**src/rtl/flag_branch_unit_pkg.sv**
```systemverilog
// Shared opcode/condition encodings and the per-opcode flag write mask
// for the Z/V/N flag register and branch resolver.
package flag_branch_unit_pkg;

  localparam logic [3:0] OP_ADD = 4'h0;
  localparam logic [3:0] OP_SUB = 4'h1;
  localparam logic [3:0] OP_XOR = 4'h2;
  localparam logic [3:0] OP_SLL = 4'h4;
  localparam logic [3:0] OP_SRA = 4'h5;
  localparam logic [3:0] OP_ROR = 4'h6;

  localparam logic [2:0] CC_NE   = 3'b000;
  localparam logic [2:0] CC_EQ   = 3'b001;
  localparam logic [2:0] CC_GT   = 3'b010;
  localparam logic [2:0] CC_LT   = 3'b011;
  localparam logic [2:0] CC_GTE  = 3'b100;
  localparam logic [2:0] CC_LTE  = 3'b101;
  localparam logic [2:0] CC_OVFL = 3'b110;
  localparam logic [2:0] CC_UNC  = 3'b111;

  typedef struct packed {
    logic z;
    logic v;
    logic n;
  } flags_t;

  // Which flags an opcode is allowed to overwrite; everything else holds.
  function automatic flags_t flag_wmask(input logic [3:0] op);
    flags_t m;
    m = '0;
    case (op)
      OP_ADD, OP_SUB:                 m = '{z: 1'b1, v: 1'b1, n: 1'b1};
      OP_XOR, OP_SLL, OP_SRA, OP_ROR: m = '{z: 1'b1, v: 1'b0, n: 1'b0};
      default:                        m = '0;
    endcase
    return m;
  endfunction

endpackage

```
**src/rtl/flag_branch_unit_if.sv**
```systemverilog
// EX-stage flag update and branch resolve signals between the pipeline
// (master) and the flag/branch unit (slave).
interface flag_branch_unit_if #(parameter int WIDTH = 16);
  logic             ex_valid;
  logic [3:0]       ex_opcode;
  logic [WIDTH-1:0] ex_result;
  logic             ex_ovfl;
  logic             stall;
  logic             flush;
  logic             br_valid;
  logic [2:0]       br_cond;
  logic             z_flag;
  logic             v_flag;
  logic             n_flag;
  logic             br_taken;

  modport master (
    output ex_valid, ex_opcode, ex_result, ex_ovfl, stall, flush, br_valid, br_cond,
    input  z_flag, v_flag, n_flag, br_taken
  );

  modport slave (
    input  ex_valid, ex_opcode, ex_result, ex_ovfl, stall, flush, br_valid, br_cond,
    output z_flag, v_flag, n_flag, br_taken
  );
endinterface

```
**src/rtl/flag_branch_unit_branch_cond_eval.sv**
```systemverilog
// Pure combinational evaluation of a 3-bit condition code against Z/V/N.
module flag_branch_unit_branch_cond_eval
  import flag_branch_unit_pkg::*;
(
  input  logic [2:0] cond,
  input  logic       z,
  input  logic       v,
  input  logic       n,
  output logic       take
);
  always_comb begin
    take = 1'b0;
    case (cond)
      CC_NE:   take = ~z;
      CC_EQ:   take = z;
      CC_GT:   take = ~z & ~n;
      CC_LT:   take = n;
      CC_GTE:  take = z | ~n;
      CC_LTE:  take = n | z;
      CC_OVFL: take = v;
      CC_UNC:  take = 1'b1;
      default: take = 1'b0;
    endcase
  end
endmodule

```
**src/rtl/flag_branch_unit.sv**
```systemverilog
// Z/V/N flag register fed from EX results, plus branch resolution against
// either registered or same-cycle (bypassed) flags.
module flag_branch_unit
  import flag_branch_unit_pkg::*;
#(
  parameter int BYPASS = 1,
  parameter int WIDTH  = 16
) (
  input logic              clk,
  input logic              rst,
  flag_branch_unit_if.slave bus
);
  flags_t flags, eff, wm, cond_flags;
  logic   upd, take;

  assign upd = bus.ex_valid & ~bus.stall & ~bus.flush;
  assign wm  = flag_wmask(bus.ex_opcode);

  // eff is exactly what the register will load on this edge (absent reset).
  always_comb begin
    eff = flags;
    if (upd) begin
      if (wm.z) eff.z = (bus.ex_result == '0);
      if (wm.v) eff.v = bus.ex_ovfl;
      if (wm.n) eff.n = bus.ex_result[WIDTH-1];
    end
  end

  always_ff @(posedge clk) begin
    if (rst) flags <= '0;
    else     flags <= eff;
  end

  assign cond_flags = (BYPASS != 0) ? eff : flags;

  flag_branch_unit_branch_cond_eval u_cond (
    .cond (bus.br_cond),
    .z    (cond_flags.z),
    .v    (cond_flags.v),
    .n    (cond_flags.n),
    .take (take)
  );

  assign bus.z_flag   = flags.z;
  assign bus.v_flag   = flags.v;
  assign bus.n_flag   = flags.n;
  assign bus.br_taken = bus.br_valid & take & ~rst;
endmodule
```
**src/flat_wrapper.sv**
```systemverilog
// flat-port wrapper written by rule: the top's interface ports become plain ports
module flag_branch_unit_flat import flag_branch_unit_pkg::*;
#(
  parameter int BYPASS = 1,
  parameter int WIDTH  = 16
)
  (clk, rst, bus_ex_valid, bus_ex_opcode, bus_ex_result, bus_ex_ovfl, bus_stall, bus_flush, bus_br_valid, bus_br_cond, bus_z_flag, bus_v_flag, bus_n_flag, bus_br_taken);
  flag_branch_unit_if #(.WIDTH(WIDTH)) bus_i ();
  input logic clk;
  input logic rst;
  input wire logic [$bits(bus_i.ex_valid)-1:0] bus_ex_valid;
  input wire logic [$bits(bus_i.ex_opcode)-1:0] bus_ex_opcode;
  input wire logic [$bits(bus_i.ex_result)-1:0] bus_ex_result;
  input wire logic [$bits(bus_i.ex_ovfl)-1:0] bus_ex_ovfl;
  input wire logic [$bits(bus_i.stall)-1:0] bus_stall;
  input wire logic [$bits(bus_i.flush)-1:0] bus_flush;
  input wire logic [$bits(bus_i.br_valid)-1:0] bus_br_valid;
  input wire logic [$bits(bus_i.br_cond)-1:0] bus_br_cond;
  output wire logic [$bits(bus_i.z_flag)-1:0] bus_z_flag;
  output wire logic [$bits(bus_i.v_flag)-1:0] bus_v_flag;
  output wire logic [$bits(bus_i.n_flag)-1:0] bus_n_flag;
  output wire logic [$bits(bus_i.br_taken)-1:0] bus_br_taken;
  assign bus_i.ex_valid = bus_ex_valid;
  assign bus_i.ex_opcode = bus_ex_opcode;
  assign bus_i.ex_result = bus_ex_result;
  assign bus_i.ex_ovfl = bus_ex_ovfl;
  assign bus_i.stall = bus_stall;
  assign bus_i.flush = bus_flush;
  assign bus_i.br_valid = bus_br_valid;
  assign bus_i.br_cond = bus_br_cond;
  assign bus_z_flag = bus_i.z_flag;
  assign bus_v_flag = bus_i.v_flag;
  assign bus_n_flag = bus_i.n_flag;
  assign bus_br_taken = bus_i.br_taken;
  flag_branch_unit #(.BYPASS(BYPASS), .WIDTH(WIDTH)) u_core (.clk(clk), .rst(rst), .bus(bus_i));
endmodule
```
**config.mk**
```make
export PLATFORM = ihp-sg13g2
export DESIGN_NAME = flag_branch_unit_flat
export DESIGN_NICKNAME = d
export VERILOG_FILES = /design/src/rtl/flag_branch_unit_pkg.sv /design/src/rtl/flag_branch_unit_if.sv /design/src/rtl/flag_branch_unit_branch_cond_eval.sv /design/src/rtl/flag_branch_unit.sv /design/src/flat_wrapper.sv
export SDC_FILE = /design/constraint.sdc
export NUM_CORES = 1
export LEC_CHECK = 0
export BUFFER_PORTS_ARGS = -buffer_cell sg13g2_buf_2
export CAP_MARGIN = 20
export CORE_AREA = 18 18 81 84
export DETAILED_ROUTE_END_ITERATION = 10
export DIE_AREA = 0 0 99 102
export SYNTH_ARGS = -nofsm -noshare
export SYNTH_HDL_FRONTEND = slang
export SYNTH_HIERARCHICAL = 1
export SYNTH_SLANG_ARGS = --single-unit
```
**constraint.sdc**
```tcl
create_clock -name clk -period 1.3 [get_ports clk]
set_input_delay 0.195 -clock clk [delete_from_list [all_inputs] [get_ports clk]]
set_output_delay 0.195 -clock clk [all_outputs]
set_load 0.03 [all_outputs]
```
==> results by stage, run 1 <==
Detailed routing:
- Across all layers, the routed design uses 360 vias.
- For this block, the initial DRC count from the detailed router was 20.
- The routed length per placed instance is 24.1 microns.
- After detailed routing, the wire length on Metal2 is 967 microns.
- After detailed routing, the total wire length is 1850 microns.
- The ratio of routed vias to standard cells is 4.68.
- The number of iterations in the first detailed-routing pass is 4.
- The post-detailed-route DRC marker count is 0.
- The routed length on Metal3 is 884 microns.
- The length of routed Metal4 wiring is 2 microns.
- The final antenna-violating net count is 0.

Clock network:
- The number of H-tree branching levels is 1.
- The root buffer cell is sg13g2_buf_2.
- The count of hold buffers inserted by post-cts repair is 0.
- The longest clock path from root to sink contains 2 buffers.
- The tree built by TritonCTS fans out to 3 sinks.
- The clock tree from TritonCTS is done.
- The clock latency reported for the late side of the worst-skew pair is 0.13 ns.
- After clock tree synthesis, the clock-pin slew on the worst setup and hold paths is 0.03 ns.
- The number of clock buffers added by TritonCTS is 3.

Floorplan:
- The overall die width is 99 microns.
- The floorplan step defined a die boundary enclosing 10,100 sq um.
- The initial utilization of the core area, before any placement, comes to 0.128.
- The total area inside the core boundary comes to 4010 sq um.
- The number of ports placed on the die boundary is 34.
- The flow inserted 0 tap cells.
- The number of core rows is 17.
- The height of the die is 102 microns.

Power:
- Across the VDD grid, the largest voltage drop is 1660 uV.
- The power consumption is 0.276 mW.
- For this design the ratio of total power to cell area is 267 nW/um^2.
- The total leakage power is 192 nW.

Global routing:
- The first global-routing pass estimated 2600 microns of wire.
- For this run, the total global-route usage over all layers was measured as 0.0251.
- The number of global-route vias before repair came to 385.
- Entering global routing, the biggest net connects 6 pins.
- The initial antenna violation count is 0.
- Global routing finished with a remaining overflow of 0.

Synth:
- The cell count after synthesis is 34.
- In this run the mean area of a mapped cell was 15.0 sq um.
- The count of distinct cell types in the synthesized netlist is 16.
- The top cell type by total area after synthesis is sg13g2_dfrbpq_1.
- The total number of yosys warnings is 5.
- Synthesis inferred 3 register bits.
- Yosys attributes the largest share of cell area to sg13g2_dfrbpq_1 29%, sg13g2_nor4_2 17%, sg13g2_mux2_1 11%, sg13g2_a221oi_1 5.7%, sg13g2_nand2_1 5.7%.
- The share of synthesized area in the top cell type comes to 0.287.
- The primary flip-flop cell chosen by synthesis mapping is sg13g2_dfrbpq_1.
- The sequential fraction of the synthesis area is 0.287.
- Sorting the synthesized cells by how often they occur yields 4 x sg13g2_nand2_1, 4 x sg13g2_nor2_1, 4 x sg13g2_nor4_2.
- The mapped cell area is 512 sq um.

Cells and area:
- Of the cells placed in the final design, the portion with a size suffix greater than 1 is 0.571.
- The antenna cell count is 0.
- The final non-filler cell area is 1030 sq um.
- The layout net count is 108.
- The count of fill cells added during filler insertion is 292.
- For this run, the share of the core covered by cells in the final layout is 0.257.
- The final non-filler cell total is 77.
- The area growth from synthesis to final layout is 102%.

STA:
- The slack of the critical path is -0.115 ns.
- For this run, the top clock speed supported by timing is 707 MHz.
- The max-fanout violation count is 0.
- The number of slew-limit violations in the final report is 0.
- After layout, the minimum clock period comes to 1.42 ns.
- Setup repair after global routing could not meet its margin everywhere.
- The setup skew after layout is 0 ns.
- The worst max-slew margin expressed relative to the limit is 0.946.
- Of the available clock period, the critical path in the final layout requires 1.09.
- The transition at the pin with the smallest max-transition slack is 0.136 ns.
- The number of failing hold endpoints at the final stage is 0.
- Setup violations remaining at the end of the flow were counted as 1.

Critical path:
- Along the worst path, the maximum fanout reaches 4.
- The critical path capture point type is an output pin.
- The critical path arrival is 1.22 ns.
- The number of cells traversed by the worst register-to-register path is 3.
- The critical path goes through buf_2 -> nor2_1 -> nand3_1 -> mux2_1 -> nor2_1 -> a221oi_1 -> a21o_1 -> nand2_2 -> nor2_2 -> buf_8.
- For this run, the slowest stage of the critical path takes 0.20 ns.
- Data on the critical path is required at its endpoint by 1.11 ns.
- The critical path's slowest cell is sg13g2_mux2_1.
- The most numerous cell type found on the critical path is sg13g2_nor2_1.
- The kind of critical path is in -> out.
- The critical path startpoint category is an input pin.

Place:
- The post-placement setup slack is -0.130 ns.
- The number of placed instances, taps included is 72.
- The count of input and output buffers is 33.
- Routability-driven placement finished with a final weighted congestion of 0.529.
- The cell area after placement is 851 sq um.
- The placed wire-length estimate is 1630 microns.

Run status:
- The run finished, with violations left.
- The checks that failed: negative setup slack.

Hold path:
- The worst hold path was traced through 2 stages.
- The class of the worst hold path is in -> reg.

Flow run:
- Across the run, the number of max-cap violations was 0.
[cell type report]
type                    instances  area (sq um)  area share
repair buffers                 37           466       0.452
multi-input cells              28           354       0.343
flip-flops and latches          3           147       0.142
clock buffers                   3          27.2      0.0264
tie cells                       3          21.8      0.0211
inverters                       2          10.9      0.0105
clock inverters                 1          5.44     0.00527
[per-layer routing]
layer | GRT usage | share of wire | vias to the layer above
Metal5 | 0 | 0 | -
Metal4 | 0 | 0.0011 | 0
Metal3 | 0.0409 | 0.48 | 2
Metal2 | 0.0616 | 0.52 | 150
Metal1 | - | - | 208
[worst max-delay path: cells and delay by family]
kind	cells	cell delay, ns
simple gates	5	0.39
compound gates	2	0.28
mux	1	0.20
buf+inv	2	0.15
[registers in the layout, indices dropped and copies added (netlist names)]
signal	count
u_core/bus.n_flag	1
u_core/bus.z_flag	1
u_core/bus.v_flag	1
[cells by family (layout without fill, tap and decap cells)]
family / Yosys count / after routing / share of synthesized area
AO/OA/AOI/OAI: 3 / 3 / 0.0816
AND/OR/NAND/NOR: 22 / 22 / 0.489
multiplexers: 3 / 3 / 0.106
flip-flops: 3 / 3 / 0.287
other: 1 / 3 / 0.0142
buffers and inverters: 2 / 43 / 0.0213
[placed cells by master, fill, tap and decap left out, drive strengths merged]
cell type / instances
and2: 1
and4: 1
nor2: 5
inv: 3
nor4: 4
nand3: 2
tiehi: 3
nor2b: 4
nand2: 4
nand3b: 1
dfrbpq: 3
a221oi: 2
buf: 40
mux2: 3
a21o: 1
[power by group]
group | internal (mW) | switching (mW)
logic | 0.0511 | 0.0227
clock network | 0.0472 | 0.0291
registers | 0.126 | 0.000118
total | 0.224 | 0.0519
[timing repair]
action | CTS | global route
gates resized for setup | 7 | 4
cloned | 0 | 0
pin swaps | 7 | 1
setup endpoints to repair | 1 | 1
setup buffers | 1 | 0
[path summary, 6_finish.rpt]
| kind | startpoint | endpoint | slack [ns] |
|---|---|---|---|
| min reg2reg | u_core/bus.v_flag$_SDFF_PP0_ | u_core/bus.v_flag$_SDFF_PP0_ | 0.41 |
| max | bus_ex_opcode[3] | bus_br_taken | -0.12 |
| min | rst | u_core/bus.v_flag$_SDFF_PP0_ | 0.20 |
| max reg2reg | u_core/bus.z_flag$_SDFF_PP0_ | u_core/bus.z_flag$_SDFF_PP0_ | 0.71 |
[stage by stage]
stage / setup TNS (ns) / hold slack (ns)
CTS: -0.107 / 0.199
detailed placement: -0.130 / 0.343
global placement: -0.113 / 0.344
finish: -0.115 / 0.201
global route: -0.206 / 0.201
floorplan: 0 / 0.248
No activity file was read; power rests on OpenSTA's default activity.
==> run 2, diff against run 1 <==
--- a/config.mk
+++ b/config.mk
@@ -10,6 +10,7 @@
 export CORE_AREA = 18 18 81 84
 export DETAILED_ROUTE_END_ITERATION = 10
 export DIE_AREA = 0 0 99 102
+export RECOVER_POWER = 25
 export SYNTH_ARGS = -nofsm -noshare
 export SYNTH_HDL_FRONTEND = slang
 export SYNTH_HIERARCHICAL = 1
==> run 2 against run 1 <==
  * Largest cell class unchanged
  * The run still ends with negative setup slack unresolved
  * Wire length is the same
  * Final cell count stayed put
  * Critical endpoint unchanged
  * Sequential cell count is the same
==> results by stage, run 2 (synthesis results as in run 1) <==
Critical path:
- On the critical path the largest part of the delay comes from simple AND/OR/NAND/NOR gates.
- The signal on the critical path passes through buf_2 -> nor2_1 -> nand3_1 -> mux2_1 -> nor2_1 -> a221oi_1 -> a21o_1 -> nand2_2 -> nor2_2 -> buf_8.
- The cell occurring most often along the worst timing path is sg13g2_nor2_1.
- The slowest stage of the critical path is the sg13g2_mux2_1 cell.
- STA classifies the critical path endpoint as an output pin.
- The maximum net fanout on the critical path is 4.
- In this design, the stage delay of the slowest critical-path cell is 0.20 ns.
- At the worst endpoint, the required time is 1.11 ns.
- The critical path arrival is 1.22 ns.
- The buffering stage count on the worst path with inverters included is 2.
- The critical path is of the in -> out type.
- The critical path startpoint category is an input pin.

Cells and area:
- The multi-input combinational cells in the finished layout cover a total of 354 sq um.
- The total area of sequential cells is 147 sq um.
- The layout net count is 108.
- The count of fill cells added during filler insertion is 293.
- The top cell types in the final layout, fill and taps aside, are 27 x sg13g2_buf_2, 7 x sg13g2_buf_8, 5 x sg13g2_buf_1.
- In the final layout, the share of cells above drive strength 1 is 0.558.
- The antenna cell count is 0.
- The area growth from synthesis to final layout is 101%.
- The library cell used most frequently in the layout, excluding fill and tap cells, is sg13g2_buf_2.

STA:
- The final critical path time including I/O delays and setup is 1.41 ns.
- The setup skew after layout is 0 ns.
- The max-fanout violation count is 0.
- The number of slew-limit violations in the final report is 0.
- For the final routed database, the setup TNS stands at -0.112 ns.
- Static timing analysis puts the maximum clock frequency at 708 MHz.
- The final critical-path share of the clock period is 1.09.
- The number of failing hold endpoints at the final stage is 0.
- The worst max-slew margin expressed relative to the limit is 0.943.
- The slack of the critical path is -0.112 ns.
- At the pin with the least slew margin, the transition time is 0.144 ns.
- Setup repair after global routing could not meet its margin everywhere.
- Setup violations remaining at the end of the flow were counted as 1.

Power:
- The internal power is 0.224 mW.
- The clock group share of total power is 0.277.
- Of the total power, combinational logic draws 0.267.
- IR analysis of the VDD net gives a maximum drop of 1660 uV.
- Of the total power, the share spent switching nets is 0.188.
- The analysis attributes to net switching a power of 0.0519 mW.
- Summed over all cells, the static leakage comes to 192 nW.
- Dividing total power by cell area gives a power density of 268 nW/um^2.
- The share of total power dissipated in sequential elements is 0.455.

Global routing:
- For this run, the total global-route usage over all layers was measured as 0.0251.
- Entering global routing, the biggest net connects 6 pins.
- The first-pass GRT wire length is 2600 microns.
- The total overflow left after global routing is 0.
- The number of global-route vias before repair is 385.
- The initial antenna violation count is 0.

Clock network:
- In this run the number of H-tree levels came out at 1.
- The count of hold buffers inserted by post-cts repair is 0.
- The root buffer cell chosen for the clock tree is sg13g2_buf_2.
- The clock transition at the register clock pins on the worst setup and hold paths after CTS is 0.03 ns.
- For this design, the sink count on the clock tree is 3.
- In this run, CTS created clock tree buffers numbering 3.
- The clock tree from TritonCTS is done.
- The longest clock path from root to sink contains 2 buffers.
- The clock latency reported for the late side of the worst-skew pair is 0.13 ns.

Detailed routing:
- After detailed routing, the number of remaining DRC violations is 0.
- The overall routed net length is 1850 microns.
- The first-iteration detailed-routing DRC count is 20.
- The number of iterations in the first detailed-routing pass is 4.
- Once detail routing completed, the nets flagged for antenna violations numbered 0.
- After detailed routing, the number of vias per cell comes to 4.66.
- For this block, the via count after detailed routing is 359.
- The routed length per placed instance is 24.1 microns.

Flow run:
- The reported max-cap violation count is 0.

Run status:
- The checks that failed: negative setup slack.
- The run finished, with violations left.

Floorplan:
- The total core area is 4010 sq um.
- After floorplanning, the core was divided into 17 placement rows.
- The floorplan step set the die height to 102 microns.
- The number of ports placed on the die boundary is 34.
- The overall die width is 99 microns.
- Across the placement rows, the number of tap cells is 0.
- The area of the die is 10,100 sq um.
- The starting density of the core is 0.128.

Hold path:
- The class of the worst hold path is in -> reg.

Place:
- During placement, the flow inserted port buffers numbering 33.
- Routability-driven placement finished with a final weighted congestion of 0.529.
- At the placement stage, the worst setup path has a slack of -0.130 ns.
- Summed over all nets, the half-perimeter wirelength after detailed placement is 1630 microns.
## run 2: cell types whose count changed in the layout (fill, tap and decap cells not counted)
| cell | previous run | this run |
|---|---|---|
| sg13g2_buf_1 | 4 | 5 |
| sg13g2_buf_2 | 28 | 27 |
## run 2: final cells by class
| class | count | area share |
|---|---|---|
| Tie cell | 3 | 0.0211 |
| Sequential cell | 3 | 0.143 |
| Clock inverter | 1 | 0.00528 |
| Multi-Input combinational cell | 28 | 0.343 |
| Clock buffer | 3 | 0.0264 |
| Timing Repair Buffer | 37 | 0.451 |
| Inverter | 2 | 0.0106 |
## run 2: per-stage QoR
stage               instance area [sq um]  power [mW]  utilization  std cells  hold slack [ns]
floorplan                             530       0.142            -         36            0.248
global placement                      851       0.178        0.212         72            0.344
detailed placement                    851       0.180        0.212         72            0.343
CTS                                   967       0.269        0.241         77            0.199
global route                         1030       0.291        0.257         77            0.201
finish                               1030       0.276        0.257         77            0.201
## run 2: worst reg2reg max path: stages (launching register included)
cell and delay, ns:
sg13g2_dfrbpq_1 0.18, sg13g2_mux2_1 0.12, sg13g2_buf_1 0.08, sg13g2_nor2b_1 0.09
## run 2: power groups by stage
stage,Combinational [mW],Clock (mW),Sequential [mW]
floorplan,0.0150,0,0.127
global placement,0.0513,0,0.127
detailed placement,0.0529,0,0.127
CTS,0.0643,0.0793,0.126
global route,0.0788,0.0871,0.125
finish,0.0737,0.0765,0.126
## run 2: worst paths after layout
kind | from | to | slack [ns] | cells past startpoint
setup / recovery | bus_ex_opcode[3] | bus_br_taken | -0.11 | 10
hold / removal | rst | u_core/bus.v_flag$_SDFF_PP0_ | 0.20 | 2
setup reg to reg | u_core/bus.z_flag$_SDFF_PP0_ | u_core/bus.z_flag$_SDFF_PP0_ | 0.71 | 3
hold reg to reg | u_core/bus.v_flag$_SDFF_PP0_ | u_core/bus.v_flag$_SDFF_PP0_ | 0.41 | 2
## run 2: repair_timing
item                       in CTS  in global routing
setup endpoints to repair       1                  1
setup buffers                   1                  0
pin swaps                       7                  1
gates resized for setup         7                  4
## run 2: routing by layer
layer | track usage | wire [microns] | vias to the layer above
Metal1 | - | - | 208
Metal4 | 0 | 2 | 0
Metal3 | 0.0409 | 884 | 2
Metal5 | 0 | 0 | -
Metal2 | 0.0616 | 966 | 149
==> run 3, diff against run 2 <==
--- a/config.mk
+++ b/config.mk
@@ -11,6 +11,7 @@
 export DETAILED_ROUTE_END_ITERATION = 10
 export DIE_AREA = 0 0 99 102
 export RECOVER_POWER = 25
+export SETUP_SLACK_MARGIN = 0.5
 export SYNTH_ARGS = -nofsm -noshare
 export SYNTH_HDL_FRONTEND = slang
 export SYNTH_HIERARCHICAL = 1
==> run 3 against run 2 <==
  * Final cell count grew 2.6%
  * Via count grew 1.9%
  * Clock power grew 1%
  * Power grew 0.93%
  * Final area grew 2.8%
  * Non-clock buffer count grew 2
  * Critical endpoint unchanged
  * Setup slack is essentially flat
  * Sequential share of layout area shrank 0.39 points
  * Clock skew is the same
  * Sequential cell count is the same
  * Fmax is essentially flat
  * The run still ends with negative setup slack unresolved
==> results by stage, run 3 (synthesis results as in run 1) <==
Run status:
- The run finished, with violations left.
- The checks that failed: negative setup slack.

Detailed routing:
- The routed design uses 0 microns of Metal4 wire.
- The highest metal layer with signal wires is Metal3.
- The total via count in the routed design is 366.
- The final antenna-violating net count is 0.
- The routed length per placed instance is 24.3 microns.
- For this run, design rule violations remaining after detail routing come to 0.
- The first TritonRoute pass finished after 2 iterations.
- The routed design uses 907 microns of Metal3 wire.
- The first-iteration detailed-routing DRC count is 17.
- Dividing the detail-routed via count by the number of cells gives 4.63.
- In the final routing, the length of wire on Metal2 measures 1010 microns.
- The overall routed net length is 1920 microns.

Floorplan:
- The design received a total of 0 well taps at floorplan.
- The die is 99 microns wide.
- The height of the die is 102 microns.
- The die covers 10,100 sq um.
- The number of ports placed on the die boundary is 34.
- The total core area is 4010 sq um.
- The number of core rows is 17.
- For this configuration, the core starts out at a cell density of 0.128.

Cells and area:
- The fraction of layout cells with a size suffix above 1 is 0.582.
- Leaving out fill and tap cells, the most frequent cells in the layout are 29 x sg13g2_buf_2, 6 x sg13g2_buf_1, 5 x sg13g2_buf_8.
- Compared with the post-synthesis result, the final layout area differs by 107%.
- Leaving out fill and tap cells, the most frequent cell in the layout is sg13g2_buf_2.
- The combined area of the multi-input logic cells is 359 sq um.
- The final non-filler cell total is 79.
- The count of fill cells added during filler insertion is 291.
- At the end of the flow the core is filled with cells to 0.264.
- The number of antenna diodes in the final layout is 0.
- Once layout is done, the placed cells without fillers occupy 1060 sq um.
- For this run, the post-layout net count is 110.
- The total area of sequential cells is 147 sq um.

Clock network:
- In this run, post-CTS hold repair placed 0 buffers.
- In this run the number of H-tree levels came out at 1.
- The clock passes through at most 2 buffers.
- The clock transition at the register clock pins on the worst setup and hold paths after CTS is 0.03 ns.
- In this run, CTS created clock tree buffers numbering 3.
- The clock latency reported for the late side of the worst-skew pair is 0.14 ns.
- For this design, the sink count on the clock tree is 3.
- The tree is rooted in a sg13g2_buf_2.
- The clock tree from TritonCTS is done.

Critical path:
- The kind of cell with the highest combined delay along the critical path is simple AND/OR/NAND/NOR gates.
- The worst setup path is captured at an output pin.
- The data required time at the worst endpoint is 1.11 ns.
- The critical path's slowest cell is sg13g2_and4_1.
- The critical path startpoint category is an input pin.
- The startpoint of the lowest-slack register-to-register path is u_core/bus.z_flag$_SDFF_PP0_.
- The critical path arrival is 1.22 ns.
- The cell occurring most often along the worst timing path is sg13g2_nor2_2.
- The buffering stage count on the worst path with inverters included is 2.
- The signal on the critical path passes through buf_2 -> nor4_2 -> and4_1 -> mux2_1 -> nor2_2 -> a221oi_1 -> a21o_1 -> nand2_2 -> nor2_2 -> buf_8.
- The largest single stage delay on the critical path is 0.18 ns.
- The kind of critical path is in -> out.
- The maximum net fanout on the critical path is 2.
- The number of cells traversed by the worst register-to-register path is 4.
- The flop-to-flop setup slack is 0.65 ns.
- The endpoint of the worst-slack reg-to-reg timing path is u_core/bus.z_flag$_SDFF_PP0_.

Place:
- The cell area after placement is 851 sq um.
- After detailed placement, the design holds a cell count of 72.
- Input and output buffers added on the ports amount to 33.
- The final RePlAce weighted congestion is 0.520.
- Detailed placement ended at an HPWL of 1650 microns.

STA:
- The setup skew after layout is 0 ns.
- The worst max-slew margin expressed relative to the limit is 0.944.
- Setup repair after global routing could not meet its margin everywhere.
- The slack of the critical path is -0.112 ns.
- The max-fanout violation count came to 0.
- The number of setup violations in the final report is 1.
- The maximum operating frequency is 708 MHz.
- The setup TNS is -0.112 ns.
- The final critical-path share of the clock period is 1.09.
- The number of slew-limit violations in the final report is 0.
- The smallest clock period supported by the final layout is computed as 1.41 ns.
- The minimum hold slack is 0.199 ns.
- At the pin with the least slew margin, the transition time is 0.141 ns.
- The number of failing hold endpoints at the final stage is 0.

Global routing:
- The number of global-route vias before repair is 415.
- The total grt overflow is 0.
- The overall routing resource usage is 0.0270.
- The initial antenna violation count is 0.
- The first global-routing pass estimated 2760 microns of wire.
- The maximum number of pins on one net before global-route repair is 6.

Power:
- For this design the static power due to leakage is 191 nW.
- The part of the total power dissipated in combinational logic is 0.271.
- The sequential share of power is 0.451.
- The share of total power dissipated in the clock network is 0.278.
- The switching power summed over all nets is 0.0534 mW.
- The internal power of the cells totals 0.225 mW.
- Across the VDD grid, the largest voltage drop is 2480 uV.
- The cell area power density is 263 nW/um^2.
- Of the total power, the share spent switching nets is 0.192.

Flow run:
- The reported max-cap violation count is 0.

Hold path:
- The origin of the worst min-delay path is rst.
- The worst hold path was traced through 2 stages.
- The class of the worst hold path is in -> reg.
- The worst hold path terminates at u_core/bus.n_flag$_SDFF_PP0_.
-- run 3: cell count changes in the layout (fill, tap and decap cells not counted) --
cell / previous run / this run
sg13g2_buf_8: 7 / 5
sg13g2_mux2_1: 3 / 2
sg13g2_buf_2: 27 / 29
sg13g2_mux2_2: 0 / 1
sg13g2_nor2_1: 3 / 2
sg13g2_nor2_2: 2 / 3
sg13g2_buf_1: 5 / 6
sg13g2_buf_16: 1 / 2
-- run 3: how the worst max path moves through the flow --
| stage | from | cells past startpoint | to | slack (ns) |
|---|---|---|---|---|
| finish | bus_ex_result[14] | 10 | bus_br_taken | -0.11 |
| global placement | bus_ex_result[15] | 10 | bus_br_taken | -0.11 |
| global route | bus_ex_result[5] | 10 | bus_br_taken | -0.21 |
| detailed placement | bus_ex_result[4] | 10 | bus_br_taken | -0.14 |
| CTS | bus_ex_result[5] | 10 | bus_br_taken | -0.12 |
| floorplan | bus_ex_result[14] | 8 | bus_br_taken | 0.03 |
-- run 3: metal layers --
| metal | up-vias | global-route usage |
|---|---|---|
| Metal5 | - | 0 |
| Metal4 | 0 | 0 |
| Metal3 | 0 | 0.0416 |
| Metal2 | 154 | 0.0691 |
| Metal1 | 212 | - |
-- run 3: repair_timing --
action	4_1_cts	5_1_grt
gates resized for setup	11	3
pin swaps	9	3
hold endpoints to repair	0	0
setup buffers	2	1
setup endpoints to repair	2	4
-- run 3: layout make-up --
cell class,instances,area share
multi-input cells,28,0.339
repair buffers,39,0.461
inverters,2,0.0103
tie cells,3,0.0205
flip-flops and latches,3,0.139
clock buffers,3,0.0257
clock inverters,1,0.00514
-- run 3: power by group through the flow --
stage,registers (mW),clock network (mW),logic [mW]
after detailed placement,0.127,0,0.0538
after floorplan,0.127,0,0.0150
after CTS,0.126,0.0797,0.0702
after global placement,0.127,0,0.0516
final,0.126,0.0775,0.0753
after global routing,0.125,0.0891,0.0809
-- run 3: metrics by stage --
| stage | setup slack [ns] | power [mW] |
|---|---|---|
| after floorplan | 0.0264 | 0.142 |
| after global placement | -0.108 | 0.178 |
| after detailed placement | -0.144 | 0.181 |
| after CTS | -0.118 | 0.276 |
| after global routing | -0.215 | 0.295 |
| final | -0.112 | 0.278 |
